[src/rtl/instr_fetch_unit.sv]
// Multicycle instruction fetch unit: fetches IR (and DI for LDI)
// over a req/ack memory port, advances PC, pulses fetch_done.
module instr_fetch_unit #(
    parameter int unsigned       DATA_W   = 13,
    parameter int unsigned       ADDR_W   = 13,
    parameter logic [ADDR_W-1:0] RESET_PC = '0,
    parameter logic [2:0]        LDI_OP   = 3'b101
) (
    input  logic              clk,
    input  logic              rst,
    input  logic              fetch_start,
    input  logic              flush,
    input  logic              pc_load,
    input  logic [ADDR_W-1:0] pc_target,
    output logic              mem_req,
    output logic [ADDR_W-1:0] mem_addr,
    input  logic [DATA_W-1:0] mem_rdata,
    input  logic              mem_ack,
    output logic [DATA_W-1:0] ir,
    output logic [DATA_W-1:0] di,
    output logic [3:0]        opcode,
    output logic              ir_valid,
    output logic              fetch_done,
    output logic              busy,
    output logic [ADDR_W-1:0] pc
);

    typedef enum logic [1:0] {
        IDLE   = 2'd0,
        REQ_IR = 2'd1,
        REQ_DI = 2'd2,
        DONE   = 2'd3
    } state_t;

    state_t state;
    state_t state_nxt;
    logic   is_ldi;

    assign is_ldi   = (mem_rdata[DATA_W-1 -: 3] == LDI_OP);
    assign mem_addr = pc;
    assign opcode   = ir[DATA_W-1 -: 4];

    // State register
    always_ff @(posedge clk or posedge rst) begin
        if (rst) begin
            state <= IDLE;
        end else begin
            state <= state_nxt;
        end
    end

    // Next-state logic; flush wins over a same-cycle ack
    always_comb begin
        state_nxt = state;
        unique case (state)
            IDLE: begin
                if (fetch_start) state_nxt = REQ_IR;
            end
            REQ_IR: begin
                if (flush)        state_nxt = IDLE;
                else if (mem_ack) state_nxt = is_ldi ? REQ_DI : DONE;
            end
            REQ_DI: begin
                if (flush)        state_nxt = IDLE;
                else if (mem_ack) state_nxt = DONE;
            end
            DONE: begin
                state_nxt = IDLE;
            end
            default: state_nxt = IDLE;
        endcase
    end

    // Control outputs decoded from state only
    always_comb begin
        mem_req    = 1'b0;
        fetch_done = 1'b0;
        busy       = 1'b1;
        unique case (state)
            IDLE:    busy       = 1'b0;
            REQ_IR:  mem_req    = 1'b1;
            REQ_DI:  mem_req    = 1'b1;
            DONE:    fetch_done = 1'b1;
            default: busy       = 1'b1;
        endcase
    end

    // PC, IR, DI and IR-valid datapath registers
    always_ff @(posedge clk or posedge rst) begin
        if (rst) begin
            pc       <= RESET_PC;
            ir       <= '0;
            di       <= '0;
            ir_valid <= 1'b0;
        end else begin
            unique case (state)
                IDLE: begin
                    if (pc_load)             pc       <= pc_target;
                    if (flush || fetch_start) ir_valid <= 1'b0;
                end
                REQ_IR: begin
                    if (flush) begin
                        ir_valid <= 1'b0;
                    end else if (mem_ack) begin
                        ir       <= mem_rdata;
                        pc       <= pc + ADDR_W'(1);
                        ir_valid <= !is_ldi;
                    end
                end
                REQ_DI: begin
                    if (flush) begin
                        ir_valid <= 1'b0;
                    end else if (mem_ack) begin
                        di       <= mem_rdata;
                        pc       <= pc + ADDR_W'(1);
                        ir_valid <= 1'b1;
                    end
                end
                DONE: begin
                    if (flush) ir_valid <= 1'b0;
                end
                default: ir_valid <= 1'b0;
            endcase
        end
    end

endmodule

[config.mk]
export PLATFORM = ihp-sg13g2
export DESIGN_NAME = instr_fetch_unit
export DESIGN_NICKNAME = d
export VERILOG_FILES = /design/src/rtl/instr_fetch_unit.sv
export SDC_FILE = /design/constraint.sdc
export NUM_CORES = 1
export LEC_CHECK = 0
export BUFFER_PORTS_ARGS = -buffer_cell sg13g2_buf_2
export CAP_MARGIN = 20
export CORE_AREA = 30 30 138 141
export DETAILED_ROUTE_END_ITERATION = 12
export DIE_AREA = 0 0 168 171
export SYNTH_ARGS = -nofsm -noshare
export SYNTH_HDL_FRONTEND = slang
export SYNTH_SLANG_ARGS = --single-unit
[constraint.sdc]
create_clock -name clk -period 1.6 [get_ports clk]
set_input_delay 0.16 -clock clk [delete_from_list [all_inputs] [get_ports clk]]
set_output_delay 0.16 -clock clk [all_outputs]
set_load 0.03 [all_outputs]
==> results of run 1 <==
## metrics by stage
step / power, W / hold slack [ps] / utilization [%] / setup WS [ps]
2_1_floorplan: 0.00363 / 213 / - / 474
3_3_place_gp: 0.00436 / 273 / 39.9 / 393
3_5_place_dp: 0.00439 / 288 / 39.9 / 337
4_1_cts: 0.00486 / 69.2 / 41.3 / 189
5_1_grt: 0.00506 / 67.7 / 41.3 / 89.2
6_report: 0.00479 / 78.0 / 41.3 / 217
## state kept, by name (all words and copies together) (netlist names)
signal    flops
state         2
ir_valid      1
ir           13
di           13
mem_addr     13
## synth_stat cells
cell,n
nand2_2,1
nor2_1,5
a21o_1,5
buf_2,6
or2_1,1
nand3_1,7
a21oi_1,3
and3_1,2
buf_1,18
a221oi_1,4
nand3b_1,6
or2_2,1
mux2_1,25
nor4_1,1
dfrbpq_1,42
or3_1,3
nor2_2,3
nand4_1,3
a21oi_2,1
o21ai_1,23
nand2_1,11
a22oi_1,9
and2_1,1
nor3_1,6
nand2b_1,13
or4_2,1
inv_1,13
or4_1,1
buf_4,1
buf_8,2
and4_1,1
## area by class of cell
cell class	instances	area [µm²]
Sequential cell	42	2060
Clock inverter	6	32.7
Clock buffer	9	131
Timing Repair Buffer	114	998
Fill cell	737	6920
Inverter	13	70.8
Multi-Input combinational cell	137	1580
## worst register-to-register path: cells and delay by family, from the launching register on
| family | cells | stage delay (ps) |
|---|---|---|
| AOI/OAI and AO/OA | 2 | 330 |
| buffers and inverters | 2 | 310 |
| and+or+nand+nor | 2 | 290 |
| DFF | 1 | 230 |
## final timing paths
| check | startpoint | endpoint | slack (ps) | cells after the start |
|---|---|---|---|---|
| max in group asynchronous | rst | di[11]$_DFFE_PP0P_ | 860 | 4 |
| min in group asynchronous | rst | ir[2]$_DFFE_PP0P_ | 270 | 2 |
| setup / recovery | state[1]$_DFFE_PP0P_ | busy | 220 | 5 |
| hold / removal | flush | state[1]$_DFFE_PP0P_ | 80 | 2 |
| hold reg to reg | di[11]$_DFFE_PP0P_ | di[11]$_DFFE_PP0P_ | 290 | 2 |
| setup reg to reg | state[0]$_DFFE_PP0P_ | mem_addr[7]$_DFFE_PP0P_ | 320 | 6 |
## kinds of logic after synthesis
logic type | count (synthesis)
multiplexers | 25
AO/OA/AOI/OAI | 45
flip-flops | 42
buffers and inverters | 40
AND/OR/NAND/NOR | 67
## per-layer routing
metal	GRT usage (%)	up-vias	part of all wire [%]
Metal5	0	-	0
Metal4	0	0	2.1
Metal3	8.80	43	51
Metal1	-	999	-
Metal2	11.2	896	47
## power by group
group          internal (W)  total, W  switching, W
sequential          0.00207   0.00233      0.000252
clock              0.000218  0.000462      0.000244
combinational      0.000733   0.00200       0.00126
total               0.00303   0.00479       0.00176
==> impl_metrics.csv, run 1 <==
group,metric,value,unit
run_status,status,"complete, no violations",
yosys,yosysWarnings,1,
timing,fin_crit_sh,86.4,%
grt,grt_max_degree,9,
die,die_y,171,µm
clock_network,postCtsHoldBufs,0,
grt,grt_usage,4.93,%
timing,slew_headroom,87.9,%
grt,antenna_found_initial,0,
finish,layout_commonest_cell,"buf_2",
die,core_area,0.0118,mm²
placed_design,gp_congestion,0.559,
worst_setup_path,cp-end-kind,"output port",
pwr,p_leak,458,nW
pwr,ir_drop,0.00759,V
timing,fin_tns_setup,0,ps
worst_setup_path,worstSetupPathType,"reg -> out",
yosys,synth-simple-area-share,16.5,%
yosys,avgSynthCellArea,18.0,µm²
detailed_routing,via_per_inst,6.04,
worst_setup_path,startpoint_type,"flop",
grt,first_global_vias,2046,
detailed_routing,wl_metal2,4.87,mm
worst_setup_path,path_common_cell,"buf_1",
yosys,synth_seq_cells,42,
detailed_routing,ant_nets,0,
finish,final_cell_mix,"buf_2 (94), dfrbpq_1 (42), mux2_1 (25), o21ai_1 (23), buf_1 (20)",
clock_network,clkTransAtPathRegs,40,ps
clock_network,clkLatencyLatePin,230,ps
clock_network,root_buffer,"buf_4",
yosys,synth-xor-area-share,0,%
timing,period_needed,1380,ps
timing,fmax,0.723,GHz
clock_network,cts_tree,"built",
detailed_routing,dr_total_vias,1938,
finish,layoutNonFillerInstCount,321,
timing,setup_viol,0,
yosys,postSynthCellCount,219,
finish,synthToLayoutAreaGrowth,23.1,%
die,ioPinCount,92,
detailed_routing,drcViolationCount,0,
finish,drive_above_1_share,34.3,%
yosys,synth.area.top_cells,"dfrbpq_1 (52%), mux2_1 (11%), o21ai_1 (5.3%)",
placed_design,numPortBuffers,91,
timing,finalHoldViolCount,0,
finish,nNetsFinal,349,
grt,grt_pass1_wl,15.1,mm
clock_network,htreeDepth,3,
yosys,ys_seq_area_share,52.1,%
run,max-cap-violations,0,
die,start_util,33.5,%
timing,grt_setup_unrepaired,"no",
die,die_area,0.0287,mm²
yosys,synth_mux_area_share,11.5,%
worst_setup_path,crit_family,"buffers and inverters",
detailed_routing,drt-total-wl,10.4,mm
worst_setup_path,crit_buf_inv,4,
die,taps,0,
detailed_routing,wl_metal4,219,µm
worst_setup_path,crit_fanout,7,
clock_network,cts_setup_buffers,0,
yosys,yosysTopAreaCell,"dfrbpq_1",
yosys,syn-cell-area,0.00395,mm²
pwr,power_density,983,mW/mm²
detailed_routing,routedWlPerCell,32.5,µm
yosys,synth_compound_area_share,11.9,%
clock_network,cts_resized,0,
yosys,syn_nets,251,
yosys,synth_comb_area_leader,"simple AND/OR/NAND/NOR gates",
yosys,synth_top_area_share,52.1,%
placed_design,placed_area,0.00470,mm²
timing,worst_pin_slew,304,ps
clock_network,clockBufferDepth,2,
worst_setup_path,cp_cell_sequence,"buf_1 -> nor2_2 -> inv_1 -> buf_1 -> buf_2",
finish,n_antenna_cell,0,
finish,fin_area,0.00487,mm²
placed_design,dp_cells,306,
worst_setup_path,worstPathArrival,1220,ps
grt,gr-total-overflow,0,
timing,slew_viol_final,0,
timing,drv_fanout,0,
clock_network,cts_buffers,9,
yosys,synth_cell_types,31,
die,die_w,168,µm
timing,skew,3.93,ps
placed_design,dpl.hpwl,8.62,mm
worst_setup_path,crit_slowest_cell,"dfrbpq_1",
detailed_routing,first_pass_iters,4,
die,placementRows,29,
worst_setup_path,cp.required,1440,ps
clock_network,numClockSinks,42,
min_path,min_path_type,"in -> reg",
detailed_routing,drt-initial-drc-count,102,
worst_setup_path,critPathMaxStageDelay,230,ps
detailed_routing,wl_metal3,5.35,mm
(Power assumes the default switching activity.)
==> inputs of run 2 (changes only) <==
==> constraint.sdc (replaced) <==
create_clock -name clk -period 1.7 [get_ports clk]
set_input_delay 0.17 -clock clk [delete_from_list [all_inputs] [get_ports clk]]
set_output_delay 0.17 -clock clk [all_outputs]
set_load 0.03 [all_outputs]
==> impl_metrics.csv, run 2 (synthesis results as in run 1) <==
group,metric,value,unit
die,die_area,0.0287,mm²
clock_network,cts_tree,"built",
die,die_y,171,µm
timing,fin_crit_sh,75.7,%
finish,drive_above_1_share,34.6,%
detailed_routing,drt-initial-drc-count,60,
finish,layout_commonest_cell,"buf_2",
grt,gr-total-overflow,0,
min_path,min_path_type,"in -> reg",
timing,fin_tns_setup,0,ps
finish,synthToLayoutAreaGrowth,22.6,%
placed_design,placed_area,0.00468,mm²
clock_network,clkTransAtPathRegs,40,ps
finish,n_antenna_cell,0,
worst_setup_path,cp-end-kind,"flop",
worst_setup_path,worstPathArrival,1400,ps
die,start_util,33.5,%
clock_network,postCtsHoldBufs,0,
detailed_routing,first_pass_iters,4,
clock_network,cts_buffers,9,
placed_design,dpl.hpwl,8.48,mm
worst_setup_path,path_common_cell,"buf_1",
detailed_routing,drcViolationCount,0,
worst_setup_path,worstSetupPathType,"reg -> reg",
grt,grt_pass1_wl,15.1,mm
detailed_routing,dr_total_vias,1882,
timing,worst_pin_slew,321,ps
grt,grt_usage,4.91,%
clock_network,cts_setup_buffers,0,
timing,slew_headroom,87.2,%
timing,setup_slack,413,ps
die,taps,0,
placed_design,numPortBuffers,91,
timing,finalHoldViolCount,0,
timing,drv_fanout,0,
placed_design,gp_congestion,0.558,
worst_setup_path,critPathMaxStageDelay,260,ps
clock_network,clkLatencyLatePin,230,ps
worst_setup_path,startpoint_type,"flop",
grt,grt_max_degree,9,
pwr,ir_drop,0.00917,V
finish,fin_util,41.1,%
timing,grt_setup_unrepaired,"no",
clock_network,root_buffer,"buf_4",
worst_setup_path,cp.required,1810,ps
finish,nNetsFinal,346,
timing,fmax,0.777,GHz
detailed_routing,routedWlPerCell,32.7,µm
clock_network,cts_resized,0,
die,ioPinCount,92,
grt,antenna_found_initial,0,
die,core_area,0.0118,mm²
clock_network,clockBufferDepth,2,
timing,setup_viol,0,
worst_setup_path,crit_fanout,8,
run_status,status,"complete, no violations",
die,die_w,168,µm
detailed_routing,via_per_inst,5.92,
pwr,power_density,933,mW/mm²
worst_setup_path,crit_slowest_cell,"buf_1",
run,max-cap-violations,0,
clock_network,numClockSinks,42,
finish,final_cell_mix,"buf_2 (94), dfrbpq_1 (42), mux2_1 (25), o21ai_1 (23), inv_1 (19)",
finish,fin_area,0.00484,mm²
worst_setup_path,cp_cell_sequence,"buf_1 -> nand2b_1 -> nor2_2 -> buf_1 -> mux2_1",
grt,first_global_vias,2013,
placed_design,place_ws,414,ps
clock_network,htreeDepth,3,
detailed_routing,drt-total-wl,10.4,mm
timing,skew,6.16,ps
detailed_routing,ant_nets,0,
timing,period_needed,1290,ps
timing,hold-worst-slack,91.2,ps
die,placementRows,29,
pwr,p_leak,455,nW
timing,slew_viol_final,0,
-- run 2: cell types whose count changed in the layout (fill, tap and decap cells not counted), sizes merged --
cell / delta
buf: -3
-- run 2: layout make-up --
cell class                 count  area (µm²)
inverter                      13        70.8
sequential                    42        2060
fill                         760        6940
clock buffer                   9         131
multi-input combinational    137        1580
clock inverter                 6        32.7
timing repair buffer         111         976
-- run 2: through the flow --
step / total power (W) / instances
3_5_place_dp: 0.00413 / 303
5_1_grt: 0.00476 / 318
2_1_floorplan: 0.00341 / 219
3_3_place_gp: 0.00410 / 303
6_report: 0.00452 / 318
4_1_cts: 0.00458 / 318
-- run 2: worst paths after layout --
kind,cells past startpoint,slack [ps],startpoint,endpoint
max in group asynchronous,4,910,rst,ir[10]$_DFFE_PP0P_
max reg2reg,5,410,state[1]$_DFFE_PP0P_,ir[8]$_DFFE_PP0P_
max,5,410,state[1]$_DFFE_PP0P_,ir[8]$_DFFE_PP0P_
min reg2reg,2,300,di[11]$_DFFE_PP0P_,di[11]$_DFFE_PP0P_
min in group asynchronous,2,310,rst,di[9]$_DFFE_PP0P_
min,2,90,flush,ir_valid$_DFFE_PP0P_
-- run 2: power by group --
part / internal (W) / switching [W]
Combinational: 0.000689 / 0.00120
Clock: 0.000205 / 0.000236
Sequential: 0.00195 / 0.000239
-- run 2: worst max-delay path, delay by kind of cell (launching register included) --
family / cells / cell delay (ps)
flip-flops: 1 / 230
AND/OR/NAND/NOR: 2 / 320
multiplexers: 1 / 210
buffers and inverters: 2 / 410
-- run 2: metal layers --
layer | share of wire, % | wire length, µm | vias up | global-route usage, %
Metal5 | 0 | 0 | - | 0
Metal1 | - | - | 986 | -
Metal2 | 46 | 4740 | 850 | 11.4
Metal4 | 2.1 | 222 | 0 | 0.111
Metal3 | 52 | 5440 | 46 | 8.51
==> inputs of run 3 (changes only) <==
==> constraint.sdc (replaced) <==
create_clock -name clk -period 1.34 [get_ports clk]
set_input_delay 0.134 -clock clk [delete_from_list [all_inputs] [get_ports clk]]
set_output_delay 0.134 -clock clk [all_outputs]
set_load 0.03 [all_outputs]
==> impl_metrics.csv, run 3 (synthesis results as in run 1) <==
group,metric,value,unit
grt,grt_usage,4.94,%
finish,synthToLayoutAreaGrowth,25.1,%
placed_design,dp_cells,311,
clock_network,clkTransAtPathRegs,50,ps
timing,fmax,0.862,GHz
timing,setup_viol,0,
worst_setup_path,worstPathArrival,1250,ps
detailed_routing,drt-total-wl,10.5,mm
placed_design,gp_congestion,0.560,
detailed_routing,wl_metal2,4.91,mm
detailed_routing,dr_total_vias,1981,
grt,gr-total-overflow,0,
timing,period_needed,1160,ps
grt,grt_max_degree,9,
worst_setup_path,crit_fanout,6,
clock_network,root_buffer,"buf_4",
clock_network,clockBufferDepth,2,
clock_network,cts_resized,0,
timing,fin_tns_setup,0,ps
timing,slew_viol_final,0,
timing,slew_headroom,88.7,%
finish,layout_commonest_cell,"buf_2",
worst_setup_path,cp-end-kind,"flop",
die,placementRows,29,
worst_setup_path,critPathMaxStageDelay,290,ps
timing,grt_setup_unrepaired,"no",
pwr,p_leak,449,nW
die,die_w,168,µm
clock_network,htreeDepth,3,
die,ioPinCount,92,
clock_network,postCtsHoldBufs,0,
grt,grt_pass1_wl,15.2,mm
min_path,min_path_type,"in -> reg",
run,max-cap-violations,0,
die,die_y,171,µm
detailed_routing,ant_nets,0,
pwr,ir_drop,0.0135,V
placed_design,numPortBuffers,91,
grt,first_global_vias,2003,
timing,finalHoldViolCount,0,
worst_setup_path,cp_cell_sequence,"nand4_1 -> nor3_1 -> nand2_1 -> a221oi_1",
timing,drv_fanout,0,
detailed_routing,wl_metal3,5.37,mm
worst_setup_path,worstSetupPathType,"reg -> reg",
pwr,power_density,1160,mW/mm²
placed_design,dpl.hpwl,8.74,mm
detailed_routing,first_pass_iters,4,
die,core_area,0.0118,mm²
clock_network,cts_setup_buffers,0,
die,start_util,33.5,%
clock_network,numClockSinks,42,
finish,final_cell_mix,"buf_2 (99), dfrbpq_1 (42), mux2_1 (25), o21ai_1 (23), buf_1 (21)",
worst_setup_path,crit_slowest_cell,"nand4_1",
detailed_routing,wl_metal4,232,µm
finish,drive_above_1_share,35.4,%
die,taps,0,
finish,layoutNonFillerInstCount,328,
worst_setup_path,startpoint_type,"flop",
grt,antenna_found_initial,0,
detailed_routing,via_per_inst,6.04,
run_status,status,"complete, no violations",
finish,n_antenna_cell,0,
die,die_area,0.0287,mm²
clock_network,cts_tree,"built",
detailed_routing,routedWlPerCell,32.0,µm
timing,skew,2.56,ps
worst_setup_path,cp.required,1430,ps
timing,worst_pin_slew,283,ps
detailed_routing,drcViolationCount,0,
clock_network,cts_buffers,9,
detailed_routing,drt-initial-drc-count,71,
timing,fin_crit_sh,86.6,%
finish,nNetsFinal,356,
clock_network,clkLatencyLatePin,220,ps
-- run 3: worst paths after layout --
path	startpoint	to	slack (ps)	depth (start not counted)
max reg2reg	mem_addr[6]$_DFFE_PP0P_	mem_addr[12]$_DFFE_PP0P_	180	4
min reg2reg	di[11]$_DFFE_PP0P_	di[11]$_DFFE_PP0P_	290	2
min in group asynchronous	rst	ir[8]$_DFFE_PP0P_	240	2
max	mem_addr[6]$_DFFE_PP0P_	mem_addr[12]$_DFFE_PP0P_	180	4
max in group asynchronous	rst	ir[5]$_DFFE_PP0P_	670	4
min	flush	state[1]$_DFFE_PP0P_	60	2
-- run 3: worst max-delay path: cells and delay by family (launching register included) --
| kind | cells | cell delay [ps] |
|---|---|---|
| compound gates | 1 | 140 |
| simple gates | 3 | 650 |
| flops | 1 | 230 |
-- run 3: report_power, final --
part	internal, W	switching, W
Combinational	0.000906	0.00151
Clock	0.000260	0.000290
Sequential	0.00248	0.000300
Total	0.00364	0.00210
-- run 3: area by class of cell --
class | count | area (µm²)
multi-input cells | 137 | 1580
flip-flops and latches | 42 | 2060
clock buffers | 9 | 131
repair buffers | 121 | 1070
fillers | 758 | 6840
inverters | 13 | 70.8
clock inverters | 6 | 32.7
-- run 3: per-stage QoR --
step | utilization, % | power (W) | cell area [µm²] | setup WS (ps) | hold slack (ps)
after global placement | 40.4 | 0.00522 | 4760 | 150 | 277
final | 41.9 | 0.00575 | 4940 | 179 | 60.1
after floorplan | - | 0.00433 | 3950 | 214 | 187
after global routing | 41.9 | 0.00608 | 4940 | 42.2 | 60.8
after detailed placement | 40.4 | 0.00527 | 4760 | 111 | 283
after CTS | 41.8 | 0.00583 | 4930 | 88.0 | 46.0
-- run 3: metal layers --
metal / track usage, % / part of all wire [%] / vias up
Metal1: - / - / 1001
Metal2: 11.3 / 47 / 932
Metal3: 8.75 / 51 / 48
Metal4: 0 / 2.2 / 0
Metal5: 0 / 0 / -
